This run uses the IHP SG13G2 PDK with a modified .lib file. The gates' delay, capacitance and power values were changed, so the results differ from those of the original IHP SG13G2. The other PDK files (.lef, .gds, wire RC) are unchanged.

<file path="src/rtl/abnormality_report_tx_if.sv">
// rtl/abnormality_report_tx_if.sv - abnormality snapshot inputs and serial report link
interface abnormality_report_tx_if;
    logic [5:0] abnormaliryVector;
    logic [2:0] abnormaliryWarning;
    logic [6:0] dataP;
    logic [6:0] dataQ;
    logic       txConfirm;
    logic       txRequest;
    logic       txData;
    logic       busy;
    logic       frameSent;
    logic       linkFail;

    // Reporter side: watches the healthcare outputs and drives the serial link.
    modport master (
        input  abnormaliryVector,
        input  abnormaliryWarning,
        input  dataP,
        input  dataQ,
        input  txConfirm,
        output txRequest,
        output txData,
        output busy,
        output frameSent,
        output linkFail
    );

    // Source/receiver side: supplies the healthcare outputs and the confirm.
    modport slave (
        output abnormaliryVector,
        output abnormaliryWarning,
        output dataP,
        output dataQ,
        output txConfirm,
        input  txRequest,
        input  txData,
        input  busy,
        input  frameSent,
        input  linkFail
    );
endinterface

</file>
<file path="src/rtl/abnormality_report_tx.sv">
// rtl/abnormality_report_tx.sv - serialises abnormality changes into parity-protected frames with retry
module abnormality_report_tx #(
    parameter int TIMEOUT = 16,
    parameter int RETRIES = 2
) (
    input logic                     clock,
    input logic                     reset,
    abnormality_report_tx_if.master bus
);
    localparam int WaitWidth    = $clog2(TIMEOUT + 1);
    localparam int AttemptWidth = $clog2(RETRIES + 2);

    typedef enum logic [2:0] {IDLE, SEND, WAIT_ACK, DONE, FAIL} stateT;

    stateT                   state;
    stateT                   nextState;
    logic [22:0]             payload;
    logic [23:0]             liveFrame;
    logic [23:0]             snapFrame;
    logic [23:0]             shiftReg;
    logic [23:0]             shiftNext;
    logic [4:0]              bitCnt;
    logic [WaitWidth-1:0]    waitCnt;
    logic [AttemptWidth-1:0] attempt;
    logic [5:0]              lastVector;
    logic                    timeoutHit;

    // Even parity in bit 0 makes the XOR over the whole frame zero.
    assign payload    = {bus.abnormaliryVector, bus.abnormaliryWarning, bus.dataP, bus.dataQ};
    assign liveFrame  = {payload, ^payload};
    assign timeoutHit = (waitCnt == WaitWidth'(TIMEOUT - 1));

    // State register; reset aborts any frame in progress immediately.
    always_ff @(posedge clock or posedge reset) begin
        if (reset) begin
            state <= IDLE;
        end else begin
            state <= nextState;
        end
    end

    // Next state and next shift-register contents; retries reload from the held snapshot.
    always_comb begin
        nextState = state;
        shiftNext = shiftReg;
        case (state)
            IDLE: begin
                if (bus.abnormaliryVector != lastVector) begin
                    nextState = SEND;
                    shiftNext = liveFrame;
                end
            end
            SEND: begin
                shiftNext = {shiftReg[22:0], 1'b0};
                if (bitCnt == 5'd23) begin
                    nextState = WAIT_ACK;
                end
            end
            WAIT_ACK: begin
                if (bus.txConfirm) begin
                    nextState = DONE;
                end else if (timeoutHit) begin
                    if (attempt < AttemptWidth'(RETRIES)) begin
                        nextState = SEND;
                        shiftNext = snapFrame;
                    end else begin
                        nextState = FAIL;
                    end
                end
            end
            DONE:    nextState = IDLE;
            FAIL:    nextState = IDLE;
            default: nextState = IDLE;
        endcase
    end

    // Snapshot, bit/wait/attempt counters and the last reported vector.
    always_ff @(posedge clock or posedge reset) begin
        if (reset) begin
            shiftReg   <= '0;
            snapFrame  <= '0;
            bitCnt     <= '0;
            waitCnt    <= '0;
            attempt    <= '0;
            lastVector <= '0;
        end else begin
            shiftReg <= shiftNext;
            case (state)
                IDLE: begin
                    if (nextState == SEND) begin
                        snapFrame <= liveFrame;
                        attempt   <= '0;
                        bitCnt    <= '0;
                    end
                end
                SEND: begin
                    if (bitCnt == 5'd23) begin
                        bitCnt  <= '0;
                        waitCnt <= '0;
                    end else begin
                        bitCnt <= bitCnt + 5'd1;
                    end
                end
                WAIT_ACK: begin
                    if (nextState == SEND) begin
                        attempt <= attempt + AttemptWidth'(1);
                        waitCnt <= '0;
                    end else if (!bus.txConfirm) begin
                        waitCnt <= waitCnt + WaitWidth'(1);
                    end
                end
                DONE:    lastVector <= snapFrame[23:18];
                FAIL:    lastVector <= snapFrame[23:18];
                default: ;
            endcase
        end
    end

    // Registered outputs, derived from the state being entered on this edge.
    always_ff @(posedge clock or posedge reset) begin
        if (reset) begin
            bus.txRequest <= 1'b0;
            bus.txData    <= 1'b0;
            bus.busy      <= 1'b0;
            bus.frameSent <= 1'b0;
            bus.linkFail  <= 1'b0;
        end else begin
            bus.txRequest <= (nextState == SEND);
            bus.txData    <= (nextState == SEND) && shiftNext[23];
            bus.busy      <= (nextState != IDLE);
            bus.frameSent <= (nextState == DONE);
            if (nextState == FAIL) begin
                bus.linkFail <= 1'b1;
            end else if (nextState == DONE) begin
                bus.linkFail <= 1'b0;
            end
        end
    end
endmodule

</file>
<file path="src/flat_wrapper.sv">
// flat-port wrapper written by rule: the top's interface ports become plain ports
module abnormality_report_tx_flat 
#(
    parameter int TIMEOUT = 16,
    parameter int RETRIES = 2
)
  (clock, reset, bus_abnormaliryVector, bus_abnormaliryWarning, bus_dataP, bus_dataQ, bus_txConfirm, bus_txRequest, bus_txData, bus_busy, bus_frameSent, bus_linkFail);
  abnormality_report_tx_if bus_i ();
  input logic clock;
  input logic reset;
  input wire logic [$bits(bus_i.abnormaliryVector)-1:0] bus_abnormaliryVector;
  input wire logic [$bits(bus_i.abnormaliryWarning)-1:0] bus_abnormaliryWarning;
  input wire logic [$bits(bus_i.dataP)-1:0] bus_dataP;
  input wire logic [$bits(bus_i.dataQ)-1:0] bus_dataQ;
  input wire logic [$bits(bus_i.txConfirm)-1:0] bus_txConfirm;
  output wire logic [$bits(bus_i.txRequest)-1:0] bus_txRequest;
  output wire logic [$bits(bus_i.txData)-1:0] bus_txData;
  output wire logic [$bits(bus_i.busy)-1:0] bus_busy;
  output wire logic [$bits(bus_i.frameSent)-1:0] bus_frameSent;
  output wire logic [$bits(bus_i.linkFail)-1:0] bus_linkFail;
  assign bus_i.abnormaliryVector = bus_abnormaliryVector;
  assign bus_i.abnormaliryWarning = bus_abnormaliryWarning;
  assign bus_i.dataP = bus_dataP;
  assign bus_i.dataQ = bus_dataQ;
  assign bus_i.txConfirm = bus_txConfirm;
  assign bus_txRequest = bus_i.txRequest;
  assign bus_txData = bus_i.txData;
  assign bus_busy = bus_i.busy;
  assign bus_frameSent = bus_i.frameSent;
  assign bus_linkFail = bus_i.linkFail;
  abnormality_report_tx #(.TIMEOUT(TIMEOUT), .RETRIES(RETRIES)) u_core (.clock(clock), .reset(reset), .bus(bus_i));
endmodule
</file>
<file path="config.mk">
export PLATFORM = ihp-sg13g2
export DESIGN_NAME = abnormality_report_tx_flat
export DESIGN_NICKNAME = d
export VERILOG_FILES = /design/src/rtl/abnormality_report_tx_if.sv /design/src/rtl/abnormality_report_tx.sv /design/src/flat_wrapper.sv
export SDC_FILE = /design/constraint.sdc
export NUM_CORES = 1
export LEC_CHECK = 0
export BUFFER_PORTS_ARGS = -buffer_cell sg13g2_buf_2
export CAP_MARGIN = 20
export CORE_MARGIN = 20
export CORE_UTILIZATION = 50
export CTS_BUF_LIST = sg13g2_buf_2 sg13g2_buf_4 sg13g2_buf_8
export DETAILED_ROUTE_END_ITERATION = 8
export GPL_ROUTABILITY_DRIVEN = 1
export GPL_TIMING_DRIVEN = 0
export LIB_FILES = /design/modified/sg13g2_stdcell_typ_1p20V_25C.lib
export PLACE_DENSITY = 0.71
export SYNTH_ARGS = -nofsm -noshare
export SYNTH_HDL_FRONTEND = slang
export SYNTH_SLANG_ARGS = --single-unit
</file>
<file path="constraint.sdc">
create_clock -name clock -period 2.2 [get_ports clock]
set_clock_uncertainty 0.2 [all_clocks]
set_input_delay 0.44 -clock clock [delete_from_list [all_inputs] [get_ports clock]]
set_output_delay 0.44 -clock clock [all_outputs]
set_load 0.05 [all_outputs]
</file>
<file path="ihp-sg13g2_excerpts/config.mk">
# Some lines of ihp-sg13g2/config.mk
# The design's config.mk overrides what is set with ?=.
export DONT_USE_CELLS += \
sg13g2_lgcp_1 \
sg13g2_sighold \
sg13g2_slgcp_1 \
sg13g2_dfrbp_2
export IO_PLACER_V ?= Metal2
export IO_PLACER_H ?= Metal3
export CORE_MARGIN ?= 17.5
export PLACE_DENSITY ?= 0.65
export MIN_ROUTING_LAYER    ?= Metal2
export MAX_ROUTING_LAYER    ?= Metal5
</file>
<file path="ihp-sg13g2_excerpts/tech.lef">
# Some lines of ihp-sg13g2/lef/sg13g2_tech.lef
LAYER Metal2
  TYPE ROUTING ;
  DIRECTION VERTICAL ;
  PITCH 0.48 ;
  WIDTH 0.20 ;
END Metal2
LAYER Metal3
  TYPE ROUTING ;
  DIRECTION HORIZONTAL ;
  PITCH 0.42 ;
  WIDTH 0.20 ;
END Metal3
LAYER Metal4
  TYPE ROUTING ;
  DIRECTION VERTICAL ;
  PITCH 0.48 ;
  WIDTH 0.20 ;
END Metal4
LAYER Metal5
  TYPE ROUTING ;
  DIRECTION HORIZONTAL ;
  PITCH 0.42 ;
  WIDTH 0.20 ;
END Metal5
# Some lines of ihp-sg13g2/lef/sg13g2_stdcell.lef
SITE CoreSite
  CLASS CORE ;
  SIZE 0.48 BY 3.78 ;
END CoreSite
</file>
<file path="ihp-sg13g2_excerpts/setRC.tcl">
# Some lines of ihp-sg13g2/setRC.tcl
# Resistance in kohm and capacitance in pF, per um of wire. Final timing uses extracted values instead.
set_layer_rc -layer Metal2 -resistance 2.53519E-03 -capacitance 1.69121E-04
set_layer_rc -layer Metal3 -resistance 1.54329E-03 -capacitance 1.82832E-04
set_layer_rc -layer Metal4 -resistance 6.31424E-04 -capacitance 1.66454E-04
set_layer_rc -layer Metal5 -resistance 6.84051E-04 -capacitance 8.57431E-05
set_wire_rc -signal -resistance 2.07259E-03 -capacitance 1.73072E-04
set_wire_rc -clock -resistance 2.48603E-03 -capacitance 1.44812E-04
</file>
<file path="ihp-sg13g2_excerpts/modified/cells.lib">
/* modified .lib: these are not the original PDK's values */
/* An excerpt, not the whole library; the values are the modified ones that the flow read. It holds,
   for a selection of cell families, the type with the most instances after synthesis (run 1). It
   also covers part of the worst setup path after layout (run 1). Delay tables are given for some
   arcs of that path, cut to the rows and columns near its slews and loads. Where several tables fit
   an arc's edges, the slowest sets its delay; tables that set no delay on this path are left out.
   The other tables are samples, cut to their first index points. Everything else is left out. */
/* /design/modified/sg13g2_stdcell_typ_1p20V_25C.lib (modified) */
library (sg13g2_stdcell_typ_1p20V_25C) {
  delay_model : table_lookup;
  capacitive_load_unit (1,pf);
  leakage_power_unit : "1pW";
  time_unit : "1ns";
  voltage_unit : "1V";
  input_threshold_pct_fall : 50;
  input_threshold_pct_rise : 50;
  nom_voltage : 1.2;
  output_threshold_pct_fall : 50;
  output_threshold_pct_rise : 50;
  slew_lower_threshold_pct_fall : 20;
  slew_lower_threshold_pct_rise : 20;
  slew_upper_threshold_pct_fall : 80;
  slew_upper_threshold_pct_rise : 80;
  power_lut_template (POWER_7x7ds1) {
    variable_1 : input_transition_time;
    variable_2 : total_output_net_capacitance;
  }
  lu_table_template (TIMING_DELAY_7x7ds1) {
    variable_1 : input_net_transition;
    variable_2 : total_output_net_capacitance;
  }
  power_lut_template (passive_POWER_7x1ds1) {
    variable_1 : input_transition_time;
  }
  cell (sg13g2_a21oi_2) {
    area : 14.5152;
    pin (Y) {
      direction : "output";
      function : "!((A1*A2)+B1)";
      max_capacitance : 0.6;
      timing () {
        related_pin : "B1";
        timing_sense : negative_unate;
        timing_type : combinational;
        when : "(A1 * !A2)";
        cell_rise (TIMING_DELAY_7x7ds1) {
          index_1 ("0.0186, 0.0966");
          index_2 ("0.001, 0.0468");
          values ( \
            "0.0305514, 0.13467", \
            "0.0502013, 0.16145" \
          );
        }
      }
    }
    pin (A1) {
      direction : "input";
      capacitance : 0.00517361;
    }
    pin (A2) {
      direction : "input";
      capacitance : 0.00541145;
    }
    pin (B1) {
      direction : "input";
      capacitance : 0.0050197;
    }
  }
  cell (sg13g2_a221oi_1) {
    area : 14.5152;
    cell_leakage_power : 220.998;
    pin (Y) {
      direction : "output";
      function : "!((A1*A2)+(B1*B2)+C1)";
      max_capacitance : 0.3;
      internal_power () {
        related_pin : "C1";
        rise_power (POWER_7x7ds1) {
          index_1 ("0.0186, 0.0966, 0.174");
          index_2 ("0.001, 0.0234");
          values ( \
            "0.00459082, 0.00497574", \
            "0.00441432, 0.00468134", \
            "0.00458013, 0.00468744" \
          );
        }
      }
    }
    pin (A1) {
      direction : "input";
      capacitance : 0.00264023;
    }
    pin (A2) {
      direction : "input";
      capacitance : 0.0026722;
    }
    pin (B1) {
      direction : "input";
      capacitance : 0.00260283;
    }
    pin (B2) {
      direction : "input";
      capacitance : 0.00268833;
    }
    pin (C1) {
      direction : "input";
      capacitance : 0.00254175;
    }
  }
  cell (sg13g2_and2_1) {
    area : 9.072;
    cell_leakage_power : 194.03;
    pin (X) {
      direction : "output";
      function : "(A*B)";
      max_capacitance : 0.3;
      timing () {
        related_pin : "A";
        timing_sense : positive_unate;
        timing_type : combinational;
        cell_rise (TIMING_DELAY_7x7ds1) {
          index_1 ("0.0186, 0.0966");
          index_2 ("0.001, 0.0234, 0.039");
          values ( \
            "0.0590048, 0.120223, 0.159119", \
            "0.0876536, 0.149738, 0.188566" \
          );
        }
      }
    }
    pin (A) {
      direction : "input";
      capacitance : 0.00239001;
    }
    pin (B) {
      direction : "input";
      capacitance : 0.00238395;
    }
  }
  cell (sg13g2_buf_1) {
    area : 7.2576;
    cell_leakage_power : 158.856;
    pin (X) {
      direction : "output";
      function : "A";
      max_capacitance : 0.3;
      timing () {
        related_pin : "A";
        timing_sense : positive_unate;
        timing_type : combinational;
        cell_rise (TIMING_DELAY_7x7ds1) {
          index_1 ("0.0186, 0.0966");
          index_2 ("0.039, 0.0648");
          values ( \
            "0.120757, 0.175422", \
            "0.146585, 0.201164" \
          );
        }
      }
    }
    pin (A) {
      direction : "input";
      capacitance : 0.0024671;
    }
  }
  cell (sg13g2_dfrbpq_1) {
    area : 48.9888;
    cell_leakage_power : 418.623;
    pin (Q) {
      direction : "output";
      function : "IQ";
      max_capacitance : 0.3;
      timing () {
        related_pin : "CLK";
        timing_sense : non_unate;
        timing_type : rising_edge;
        cell_rise (TIMING_DELAY_7x7ds1) {
          index_1 ("0.0186, 0.0966");
          index_2 ("0.001, 0.0234");
          values ( \
            "0.184448, 0.261436", \
            "0.228782, 0.306448" \
          );
        }
      }
    }
    pin (CLK) {
      direction : "input";
      capacitance : 0.00221574;
      internal_power () {
        rise_power (passive_POWER_7x1ds1) {
          index_1 ("0.0186, 0.0966");
          values ( \
            "0.00883744, 0.0085284" \
          );
        }
      }
    }
    pin (D) {
      direction : "input";
      capacitance : 0.0011357;
    }
    pin (RESET_B) {
      direction : "input";
      capacitance : 0.00406933;
    }
    ff (IQ,IQN) {
      clear : "RESET_B'";
      clocked_on : "CLK";
      next_state : "D";
    }
  }
  cell (sg13g2_inv_1) {
    area : 5.4432;
    cell_leakage_power : 51.0326;
    pin (Y) {
      direction : "output";
      function : "!(A)";
      max_capacitance : 0.3;
      timing () {
        related_pin : "A";
        timing_sense : negative_unate;
        timing_type : combinational;
        cell_rise (TIMING_DELAY_7x7ds1) {
          index_1 ("0.0186, 0.0966");
          index_2 ("0.001, 0.0234");
          values ( \
            "0.0129558, 0.053485", \
            "0.025095, 0.0802488" \
          );
        }
      }
    }
    pin (A) {
      direction : "input";
      capacitance : 0.00220794;
    }
  }
  cell (sg13g2_mux2_1) {
    area : 18.144;
    cell_leakage_power : 273.436;
    pin (X) {
      direction : "output";
      function : "(!S*A0)+(S*A1)";
      max_capacitance : 0.3;
      timing () {
        related_pin : "A0";
        timing_sense : positive_unate;
        timing_type : combinational;
        cell_rise (TIMING_DELAY_7x7ds1) {
          index_1 ("0.0186, 0.0966");
          index_2 ("0.001, 0.0234, 0.039");
          values ( \
            "0.06221, 0.117818, 0.152772", \
            "0.0901744, 0.146045, 0.181074" \
          );
        }
      }
      internal_power () {
        related_pin : "S";
        rise_power (POWER_7x7ds1) {
          index_1 ("0.0186, 0.0966, 0.174");
          index_2 ("0.001, 0.0234, 0.039");
          values ( \
            "0.00880447, 0.00917365, 0.00920032", \
            "0.00871587, 0.00906633, 0.00912298", \
            "0.0086856, 0.00896739, 0.00902714" \
          );
        }
      }
    }
    pin (A0) {
      direction : "input";
      capacitance : 0.00222444;
    }
    pin (A1) {
      direction : "input";
      capacitance : 0.00230769;
    }
    pin (S) {
      direction : "input";
      capacitance : 0.00404025;
    }
  }
  cell (sg13g2_nand2_1) {
    area : 7.2576;
    cell_leakage_power : 60.1217;
    pin (Y) {
      direction : "output";
      function : "!(A*B)";
      max_capacitance : 0.3;
    }
    pin (A) {
      direction : "input";
      capacitance : 0.00236646;
    }
    pin (B) {
      direction : "input";
      capacitance : 0.00244206;
    }
  }
  cell (sg13g2_nand2_2) {
    area : 10.8864;
    pin (Y) {
      direction : "output";
      function : "!(A*B)";
      max_capacitance : 0.6;
      timing () {
        related_pin : "B";
        timing_sense : negative_unate;
        timing_type : combinational;
        cell_fall (TIMING_DELAY_7x7ds1) {
          index_1 ("0.0186, 0.0966, 0.174");
          index_2 ("0.001, 0.0468");
          values ( \
            "0.0342106, 0.135849", \
            "0.0585026, 0.173556", \
            "0.0721408, 0.205737" \
          );
        }
      }
    }
    pin (A) {
      direction : "input";
      capacitance : 0.00458513;
    }
    pin (B) {
      direction : "input";
      capacitance : 0.00468477;
    }
  }
  cell (sg13g2_nand3_1) {
    area : 9.072;
    pin (Y) {
      direction : "output";
      function : "!(A*B*C)";
      max_capacitance : 0.3;
      timing () {
        related_pin : "A";
        timing_sense : negative_unate;
        timing_type : combinational;
        cell_fall (TIMING_DELAY_7x7ds1) {
          index_1 ("0.0186, 0.0966, 0.174");
          index_2 ("0.001, 0.0234, 0.039");
          values ( \
            "0.0448082, 0.183848, 0.278772", \
            "0.070809, 0.221423, 0.316887", \
            "0.0873459, 0.257376, 0.354729" \
          );
        }
      }
    }
    pin (A) {
      direction : "input";
      capacitance : 0.00236141;
    }
    pin (B) {
      direction : "input";
      capacitance : 0.00246778;
    }
    pin (C) {
      direction : "input";
      capacitance : 0.00244292;
    }
  }
  cell (sg13g2_nor2_1) {
    area : 7.2576;
    cell_leakage_power : 58.0465;
    pin (Y) {
      direction : "output";
      function : "!(A+B)";
      max_capacitance : 0.3;
      timing () {
        related_pin : "A";
        timing_sense : negative_unate;
        timing_type : combinational;
        cell_rise (TIMING_DELAY_7x7ds1) {
          index_1 ("0.0186, 0.0966, 0.174");
          index_2 ("0.001, 0.0234, 0.039");
          values ( \
            "0.0377531, 0.155625, 0.236426", \
            "0.0590495, 0.183636, 0.264709", \
            "0.0706212, 0.208076, 0.290183" \
          );
        }
      }
    }
    pin (A) {
      direction : "input";
      capacitance : 0.00240214;
    }
    pin (B) {
      direction : "input";
      capacitance : 0.00230606;
    }
  }
  cell (sg13g2_o21ai_1) {
    area : 9.072;
    cell_leakage_power : 141.837;
    pin (Y) {
      direction : "output";
      function : "!((A1+A2)*B1)";
      max_capacitance : 0.3;
      timing () {
        related_pin : "A2";
        timing_sense : negative_unate;
        timing_type : combinational;
        cell_fall (TIMING_DELAY_7x7ds1) {
          index_1 ("0.0966, 0.174, 0.3294");
          index_2 ("0.001, 0.0234");
          values ( \
            "0.0719504, 0.194052", \
            "0.086562, 0.2273", \
            "0.103847, 0.28084" \
          );
        }
      }
    }
    pin (A1) {
      direction : "input";
      capacitance : 0.00394471;
    }
    pin (A2) {
      direction : "input";
      capacitance : 0.0039085;
    }
    pin (B1) {
      direction : "input";
      capacitance : 0.00375527;
    }
  }
  cell (sg13g2_or3_2) {
    area : 14.5152;
    cell_leakage_power : 219.797;
    pin (X) {
      direction : "output";
      function : "(A+B+C)";
      max_capacitance : 0.6;
      timing () {
        related_pin : "B";
        timing_sense : positive_unate;
        timing_type : combinational;
        cell_fall (TIMING_DELAY_7x7ds1) {
          index_1 ("0.0966, 0.174, 0.3294, 0.6408");
          index_2 ("0.001, 0.0468, 0.078");
          values ( \
            "0.158489, 0.234244, 0.268374", \
            "0.178091, 0.254367, 0.288496", \
            "0.210287, 0.289034, 0.323777", \
            "0.257964, 0.341899, 0.377356" \
          );
        }
      }
    }
    pin (A) {
      direction : "input";
      capacitance : 0.00276669;
    }
    pin (B) {
      direction : "input";
      capacitance : 0.00269805;
    }
    pin (C) {
      direction : "input";
      capacitance : 0.00256448;
    }
  }
  cell (sg13g2_xnor2_1) {
    area : 14.5152;
    cell_leakage_power : 132.442;
    pin (Y) {
      direction : "output";
      function : "!(A^B)";
      max_capacitance : 0.3;
      timing () {
        related_pin : "A";
        timing_sense : non_unate;
        timing_type : combinational;
        cell_rise (TIMING_DELAY_7x7ds1) {
          index_1 ("0.0186, 0.0966");
          index_2 ("0.001, 0.0234");
          values ( \
            "0.0386212, 0.132355", \
            "0.0581758, 0.155194" \
          );
        }
      }
    }
    pin (A) {
      direction : "input";
      capacitance : 0.00505961;
    }
    pin (B) {
      direction : "input";
      capacitance : 0.00457948;
    }
  }
}
</file>
Results with the modified .lib:
== Use of the excerpt's cells after synthesis (run 1) ==
{| class="wikitable"
|+ Instances and area
! cell type !! count !! area (µm²)
|-
| dfrbpq_1 || 74 || 3625.2
|-
| o21ai_1 || 36 || 326.6
|-
| inv_1 || 32 || 174.2
|-
| a221oi_1 || 25 || 362.9
|-
| mux2_1 || 20 || 362.9
|-
| xnor2_1 || 20 || 290.3
|-
| nor2_1 || 17 || 123.4
|-
| and2_1 || 16 || 145.2
|-
| nand2_1 || 11 || 79.8
|-
| buf_1 || 10 || 72.6
|-
| nand3_1 || 4 || 36.3
|-
| a21oi_2 || 2 || 29.0
|-
| nand2_2 || 2 || 21.8
|-
| or3_2 || 1 || 14.5
|-
| types not in the excerpt (15) || 58 || 736.5
|-
| total || 328 || 6401.1
|}

== Worst setup path after layout (run 1), arc by arc ==
With extracted wires. A load is pins plus wire; the timer also models wire resistance, so a delay can differ from the table's value at that load.

* Path type: register to register
* Launch clock arrival: 0.2482 ns

{| class="wikitable"
|+ Arc by arc
! cell type !! pins !! edge in and out !! input wire delay (ns) !! input transition (ns) !! fanout !! load capacitance (pF) !! arc delay (ns)
|-
| dfrbpq_1 || CLK -> Q || rise -> rise || 0.0000 || 0.0216 || 5 || 0.0179 || 0.2442
|-
| nand3_1 || A -> Y || rise -> fall || 0.0002 || 0.0950 || 6 || 0.0224 || 0.2136
|-
| or3_2 || B -> X || fall -> fall || 0.0003 || 0.2106 || 4 || 0.0206 || 0.2183
|-
| o21ai_1 || A2 -> Y || fall -> rise || 0.0005 || 0.0570 || 1 || 0.0076 || 0.1384
|-
| nand2_2 || B -> Y || rise -> fall || 0.0001 || 0.1305 || 2 || 0.0089 || 0.0858
|-
| a21oi_2 || B1 -> Y || fall -> rise || 0.0001 || 0.0498 || 4 || 0.0352 || 0.1179
|-
| buf_8 || A -> X || rise -> rise || 0.0006 || 0.1274 || 3 || 0.0163 || 0.0833
|-
| buf_1 || A -> X || rise -> rise || 0.0001 || 0.0203 || 8 || 0.0512 || 0.1466
|-
| o21ai_1 || A2 -> Y || rise -> fall || 0.0010 || 0.1621 || 1 || 0.0041 || 0.1032
|}

* Arrival time: 1.6022 ns
* Data required time: 2.0993 ns
* Slack: 0.4971 ns

Results with the modified .lib:
==> flow_summary.toml, run 1 <==
[die]
boundaryPins = 31
taps = 0
fp.dieArea_mm2 = 0.0235
core_area_mm2 = 0.0124
die_w_um = 153
die_h_um = 153
start_util = 0.518
row_count = 29

[sta]
drv_fanout = 1
finalHoldViolations = 0
max_freq_mhz = 587
setup_violations = 0
worst_pin_slew_ns = 0.265
slew_viol_final = 0
finalCritPeriodShare = 0.774
min_period_ns = 1.70
rsz0062_at_grt = "false"
tns_ns = 0
slew_headroom = 0.894

[setup_path]
critPathBufInv = 2
cp.arrival_ns = 1.60
cp_max_fo = 8
critPathLaunchType = "flop"
ff2ff_setup_slack_ns = 0.50
rr_startpoint = "u_core.waitCnt[0]"
cp-end-kind = "flop"
crit_path_frequent_cell = "o21ai_1"
cp.required_ns = 2.10
crit_family = "simple AND/OR/NAND/NOR gates"
crit_type = "reg -> reg"
startpoint = "u_core.waitCnt[0]"
cp_slowest_stage_delay_ns = 0.24
path_cells = "nand3_1 -> or3_2 -> o21ai_1 -> nand2_2 -> a21oi_2 -> buf_8 -> buf_1 -> o21ai_1"
slowest_stage = "dfrbpq_1"

[route]
post_drt_wl_per_cell_um = 26.3
metal2_length_mm = 5.73
drt-total-wl_mm = 10.7
drcViolationCount = 0
wl_metal4_um = 193
wl_metal3_mm = 4.78
drt_iter0_drc = 92
top_layer = "Metal4"
dr.pass1.iters = 4
ant_nets = 0
vias = 2574
viasPerCell = 6.34

[logic_synthesis]
synth-seq-area-share = 0.566
yosysWarnings = 1
synth_top_cell_area_share = 0.566
yosys.area.top_type = "dfrbpq_1"
syn-num-nets = 354
synth_top_cells_by_area = "dfrbpq_1 57%, a221oi_1 5.7%, mux2_1 5.7%, o21ai_1 5.1%, xnor2_1 4.5%"
syn_area_per_cell_um2 = 19.5
syn_area_mm2 = 0.00640
ys_ff_latch = 74
synthCells = 328
synth.distinct_cells = 29
synth_flop_cell = "dfrbpq_1"

[placed_design]
place_area_mm2 = 0.00685
dp_hpwl_mm = 8.25
globalplace.congestion = 0.504
portBuffers = 30

[clocking]
clock_sinks = 74
htreeDepth = 4
worst_setup_hold_path_clk_slew_ns = 0.02
cts_resized = 0
cts_setup_buffers = 0
cts_tree = "built"
holdBufCountCts = 0
cts_buffers = 17
cts_max_path_buffers = 2
cts_root_buf = "buf_4"
insertion_delay_ns = 0.25

[global_route]
grt_pass1_wl_mm = 17.3
grt_overflow = 0
grt_start_max_net_pins = 17
antenna_found_initial = 0
grt_usage = 0.0650
grt_pass1_vias = 2769

[final_layout]
areaGrowthSynthToFinish_pct = 13.7
fillers = 628
register_area_mm2 = 0.00363
layout_common_cells = "74 x dfrbpq_1, 38 x inv_1, 36 x o21ai_1"
nNetsFinal = 428
fin_util = 0.589
stdcell_area_mm2 = 0.00728
n_antenna_cell = 0
multi_input_area_mm2 = 0.00248
drive_gt1_frac = 0.143
final_common_cell = "dfrbpq_1"

[power]
p_per_area_mw_per_mm2 = 560
p_total_uw = 4080
p_leak_uw = 0.313
vdd_drop_max_mv = 8.24

[job]
drv_cap = 0

[min_path]
hold_class = "reg -> reg"
holdCritStartpoint = "u_core.snapFrame[3]"

[outcome]
failed_checks = "fanout limit"
status = "complete, but fails checks"
==> cells in the mapped netlist, types with 2 or more instances <==
cell      number
nand3_1        4
nand2b_1       7
xor2_1        10
a22oi_1        3
a21o_1        19
nand2_1       11
inv_1         32
a221oi_1      25
mux2_1        20
buf_8          2
nor4_2         2
o21ai_1       36
a21oi_2        2
dfrbpq_1      74
nor2_1        17
and2_1        16
nor3_1         4
a21oi_1        3
and3_1         2
nand2_2        2
buf_1         10
xnor2_1       20
==> power breakdown <==
group / total, µW / switching, µW / internal, µW
clock: 950 / 331 / 618
sequential: 2210 / 162 / 2050
combinational: 913 / 425 / 488
==> final timing paths <==
| path | end | depth (start not counted) |
|---|---|---|
| worst max-delay path | u_core.shiftReg[13] | 8 |
| worst min-delay path | u_core.snapFrame[3] | 1 |
| worst max register to register | u_core.shiftReg[13] | 8 |
| worst min register to register | u_core.snapFrame[3] | 1 |
| max in group asynchronous | u_core.bus.frameSent | 5 |
| min in group asynchronous | u_core.snapFrame[9] | 4 |
==> final cells by class <==
| class | count | area share |
|---|---|---|
| multi-input cells | 210 | 0.341 |
| repair buffers | 55 | 0.0623 |
| plain buffers | 12 | 0.0165 |
| flip-flops and latches | 74 | 0.498 |
| clock buffers | 17 | 0.0538 |
| clock inverters | 6 | 0.00449 |
| inverters | 32 | 0.0239 |
==> cells by family (layout without fill, tap and decap cells) <==
logic type	count (synthesis)	count (layout)	share of synthesized area
mux	20	20	0.0567
simple gates	72	72	0.104
flops	74	74	0.566
buf+inv	44	122	0.0459
xor+xnor	30	30	0.0680
compound gates	88	88	0.159
==> state kept, by name (all words and copies together) (netlist names) <==
| register | count |
|---|---|
| u_core.bus.linkFail | 1 |
| u_core.state | 3 |
| u_core.bus.busy | 1 |
| u_core.bitCnt | 5 |
| u_core.snapFrame | 24 |
| u_core.waitCnt | 5 |
| u_core.bus.txData | 1 |
| u_core.bus.txRequest | 1 |
| u_core.bus.frameSent | 1 |
| u_core.shiftReg | 24 |
| u_core.attempt | 2 |
| u_core.lastVector | 6 |
==> layer usage <==
layer   GRT usage  vias up
Metal1          -     1358
Metal4          0        0
Metal3      0.103       42
Metal2      0.164     1174
Metal5          0        -
==> per-stage QoR <==
step                setup WS, ns  instances  hold slack [ns]
floorplan                  0.650        328           0.0914
global placement           0.283        358            0.106
detailed placement         0.339        383            0.108
CTS                        0.517        406            0.115
global route               0.365        406            0.126
finish                     0.497        406            0.117
Note: power is estimated with default switching activity, not from simulation.
==> run 2: changes to the inputs <==
==> constraint.sdc (replaced) <==
create_clock -name clock -period 1.6 [get_ports clock]
set_clock_uncertainty 0.2 [all_clocks]
set_input_delay 0.32 -clock clock [delete_from_list [all_inputs] [get_ports clock]]
set_output_delay 0.32 -clock clock [all_outputs]
set_load 0.05 [all_outputs]
Results with the modified .lib:
==> run 2 against run 1 <==
Compared with the run above: the run still ends with fanout limit unresolved; wire length rose by 1.0%; global-route usage is essentially flat; sequential cell count stayed put; non-clock buffer count grew 7; critical path type unchanged; largest cell class unchanged.
==> flow_summary.toml, run 2 (synthesis results as in run 1) <==
[outcome]
status = "complete, but fails checks"
failed_checks = "fanout limit"

[placed_design]
globalplace.congestion = 0.504
portBuffers = 30
dp_slack_ns = -0.141
place_area_mm2 = 0.00685
dp_hpwl_mm = 8.25

[setup_path]
crit_family = "simple AND/OR/NAND/NOR gates"
cp-end-kind = "flop"
cp_max_fo = 8
crit_type = "reg -> reg"
cp_slowest_stage_delay_ns = 0.23
crit_path_frequent_cell = "o21ai_1"
critPathLaunchType = "flop"
slowest_stage = "dfrbpq_1"
critPathBufInv = 2
cp.required_ns = 1.50
path_cells = "nand3_1 -> or3_2 -> o21ai_1 -> nand2_2 -> a21oi_2 -> buf_8 -> buf_2 -> o21ai_1"
ff2ff_setup_slack_ns = 0.11
cp.arrival_ns = 1.39

[final_layout]
top_regs = "u_core.shiftReg (24), u_core.snapFrame (24), u_core.lastVector (6)"
drive_gt1_frac = 0.155
layout_common_cells = "72 x dfrbpq_1, 39 x buf_1, 38 x inv_1"
nNetsFinal = 435
n_antenna_cell = 0
final_common_cell = "dfrbpq_1"
areaGrowthSynthToFinish_pct = 14.7
stdcell_area_mm2 = 0.00734
fin_util = 0.594

[clocking]
worst_setup_hold_path_clk_slew_ns = 0.02
clock_sinks = 74
insertion_delay_ns = 0.25
cts_root_buf = "buf_4"
cts_tree = "built"
cts_buffers = 17
htreeDepth = 4
cts_max_path_buffers = 2

[route]
vias = 2605
drt-total-wl_mm = 10.8
viasPerCell = 6.31
post_drt_wl_per_cell_um = 26.2
drcViolationCount = 0
dr.pass1.iters = 4
drt_iter0_drc = 93
ant_nets = 0

[sta]
slew_headroom = 0.894
finalCritPeriodShare = 0.930
finalHoldViolations = 0
setup_slack_ns = 0.112
rsz0062_at_grt = "false"
tns_ns = 0
max_freq_mhz = 672
setup_violations = 0
drv_fanout = 1
slew_viol_final = 0
min_period_ns = 1.49
worst_pin_slew_ns = 0.265

[power]
pwr-share-seq = 0.541
power_switching_uw = 1270
clockPowerShare = 0.232
switching_share = 0.226
comb_power_share = 0.226
p_leak_uw = 0.313
p_total_uw = 5630
vdd_drop_max_mv = 11.4
p_per_area_mw_per_mm2 = 766
internal-power_uw = 4360

[global_route]
grt_overflow = 0
grt_usage = 0.0654
grt_pass1_wl_mm = 17.4
grt_pass1_vias = 2796
grt_start_max_net_pins = 17
antenna_found_initial = 0

[die]
fp.dieArea_mm2 = 0.0235
core_area_mm2 = 0.0124
die_w_um = 153
start_util = 0.518
die_h_um = 153
boundaryPins = 31
taps = 0
row_count = 29

[min_path]
hold_class = "in -> reg"

[job]
drv_cap = 0
## run 2: final timing paths
path / from / to / cells past startpoint
worst max-delay path: u_core.waitCnt[2] / u_core.shiftReg[2] / 8
worst min-delay path: bus_abnormaliryWarning[2] / u_core.snapFrame[17] / 2
worst max register to register: u_core.waitCnt[2] / u_core.shiftReg[2] / 8
worst min register to register: u_core.waitCnt[4] / u_core.waitCnt[4] / 1
max in group asynchronous: reset / u_core.bus.frameSent / 5
min in group asynchronous: reset / u_core.snapFrame[9] / 4
## run 2: final cells by class
type                    count  area, µm²
repair buffers             62        510
fillers                   620       5020
clock buffers              17        392
clock inverters             6       32.7
plain buffers              12        120
flip-flops and latches     74       3630
multi-input cells         210       2490
inverters                  32        174
## run 2: what timing repair did
item	CTS	global route
setup buffers	5	2
gates resized for setup	0	6
endpoints found under the setup margin	16	18
pin swaps	1	3
hold buffers	0	0
## run 2: routing by layer
metal,up-vias,wire length [µm],global-route usage
Metal1,1375,-,-
Metal2,1202,5710,0.165
Metal3,28,4870,0.104
Metal4,0,225,0
Metal5,-,0,0
## run 2: per-stage QoR
stage          instances  hold slack, ns
6_report             413          0.0436
4_1_cts              411          0.0337
3_5_place_dp         383           0.108
5_1_grt              413          0.0280
3_3_place_gp         358           0.106
2_1_floorplan        328          0.0914
## run 2: power by group through the flow
stage	Combinational [µW]	Sequential [µW]	Clock, µW
2_1_floorplan	927	3040	0
3_3_place_gp	1190	3040	0
3_5_place_dp	1260	3060	0
4_1_cts	1270	3050	1330
5_1_grt	1400	3100	1400
6_report	1270	3050	1310
==> run 3: changes to the inputs <==
==> constraint.sdc (replaced) <==
create_clock -name clock -period 1.21 [get_ports clock]
set_clock_uncertainty 0.2 [all_clocks]
set_input_delay 0.242 -clock clock [delete_from_list [all_inputs] [get_ports clock]]
set_output_delay 0.242 -clock clock [all_outputs]
set_load 0.05 [all_outputs]
Results with the modified .lib:
==> run 3 against run 2 <==
Compared with the run above: largest power group unchanged; hold slack worse by 0.0070 ns; the run ends with fanout limit, setup timing unresolved; critical path type unchanged; register-to-register slack got worse by 0.32 ns; core utilization is 12 points higher.
==> flow_summary.toml, run 3 (synthesis results as in run 1) <==
[outcome]
status = "complete, but fails checks"
failed_checks = "fanout limit, setup timing"

[sta]
setup_slack_ns = -0.211
setup_violations = 61
max_freq_mhz = 704
finalCritPeriodShare = 1.17
worst_pin_slew_ns = 0.282
drv_fanout = 1
hold_ws_ns = 0.0367
slew_viol_final = 0
rsz0062_at_grt = "true"
finalHoldViolations = 0
slew_headroom = 0.887
min_period_ns = 1.42

[final_layout]
nNetsFinal = 495
areaGrowthSynthToFinish_pct = 38.6
layoutNonFillerInstCount = 482
final_common_cell = "dfrbpq_1"
layout_common_cells = "67 x dfrbpq_1, 46 x inv_1, 44 x buf_1"
drive_gt1_frac = 0.228
fillers = 499
n_antenna_cell = 0
top_regs = "u_core.shiftReg (24), u_core.snapFrame (24), u_core.lastVector (6)"

[die]
boundaryPins = 31
fp.dieArea_mm2 = 0.0235
core_area_mm2 = 0.0124
taps = 0
die_w_um = 153
row_count = 29
start_util = 0.518
die_h_um = 153

[placed_design]
dp.cells = 383
dp_hpwl_mm = 8.19
portBuffers = 30
globalplace.congestion = 0.511

[clocking]
cts_root_buf = "buf_4"
clock_sinks = 74
cts_tree = "built"
cts_buffers = 17
insertion_delay_ns = 0.26
worst_setup_hold_path_clk_slew_ns = 0.02
cts_max_path_buffers = 2
htreeDepth = 4

[global_route]
grt_overflow = 0
grt_start_max_net_pins = 17
grt_usage = 0.0769
grt_pass1_vias = 3139
antenna_found_initial = 0
grt_pass1_wl_mm = 20.3

[setup_path]
rr_startpoint = "u_core.waitCnt[1]"
timing.rr.end = "u_core.shiftReg[22]"
r2r_cells = 8
ff2ff_setup_slack_ns = -0.21
critPathCapture = "u_core.shiftReg[22]"
cp.arrival_ns = 1.32
cp-end-kind = "flop"
startpoint = "u_core.waitCnt[1]"
critPathLaunchType = "flop"
cp.required_ns = 1.11
crit_type = "reg -> reg"
cp_max_fo = 4

[power]
p_per_area_mw_per_mm2 = 942
vdd_drop_max_mv = 7.44
p_leak_uw = 0.295

[route]
drt_iter0_drc = 168
post_drt_wl_per_cell_um = 28.0
viasPerCell = 6.31
drcViolationCount = 0
dr.pass1.iters = 4
vias = 3040
drt-total-wl_mm = 13.5
ant_nets = 0

[min_path]
hold_class = "in -> reg"

[job]
drv_cap = 0
==> run 3: power breakdown <==
part | switching, µW | internal (µW)
clock | 657 | 1150
combinational | 990 | 1520
sequential | 306 | 3730
total | 1950 | 6410
==> run 3: worst min path at each step <==
stage	endpoint	slack (ns)	start	cells past startpoint
2_1_floorplan	u_core.bitCnt[4]	0.09	u_core.bitCnt[3]	2
3_3_place_gp	u_core.shiftReg[21]	0.11	u_core.shiftReg[21]	2
3_5_place_dp	u_core.shiftReg[21]	0.11	u_core.shiftReg[21]	2
4_1_cts	u_core.shiftReg[21]	0.01	bus_abnormaliryVector[3]	3
5_1_grt	u_core.shiftReg[18]	0.03	bus_abnormaliryVector[0]	3
6_report	u_core.shiftReg[18]	0.04	bus_abnormaliryVector[0]	3
==> run 3: cell type report <==
cell class	instances	area [µm²]	share of cell area
Sequential cell	74	3640	0.410
Multi-Input combinational cell	210	2520	0.284
Timing Repair Buffer	123	1830	0.206
Clock buffer	17	392	0.0442
Buffer	11	243	0.0274
Inverter	32	176	0.0198
Clock inverter	15	81.6	0.00920
==> run 3: worst max-delay path, cell delays in order (launching register included) <==
cell	delay (ns)
dfrbpq_2	0.21
nand3_1	0.11
or3_2	0.20
o21ai_1	0.14
nand2_2	0.08
a21oi_2	0.12
buf_8	0.09
buf_8	0.05
o21ai_1	0.07
==> run 3: metal layers <==
| metal | GRT usage | wire length, µm | vias up |
|---|---|---|---|
| Metal5 | 0 | 0 | - |
| Metal2 | 0.195 | 7160 | 1418 |
| Metal1 | - | - | 1505 |
| Metal3 | 0.118 | 5630 | 117 |
| Metal4 | 0.00429 | 718 | 0 |
==> run 3: repair_timing <==
item | in CTS | in global routing
pin swaps | 43 | 20
hold buffers | 23 | 1
endpoints found under the setup margin | 64 | 66
gates resized for setup | 71 | 23
setup buffers | 34 | 14
hold endpoints to repair | 26 | 1
==> run 3: metrics by stage <==
step                      setup TNS (ns)  utilization  area [µm²]  total power [µW]  worst slack [ns]
after floorplan                    -2.81            -        6430              5250            -0.122
after global placement            -11.03        0.542        6700              5600            -0.264
after detailed placement          -18.29        0.557        6880              5720            -0.489
after CTS                          -5.12        0.693        8570              8100            -0.157
after global routing               -10.0        0.718        8870              8730            -0.264
final                              -6.95        0.718        8870              8360            -0.211
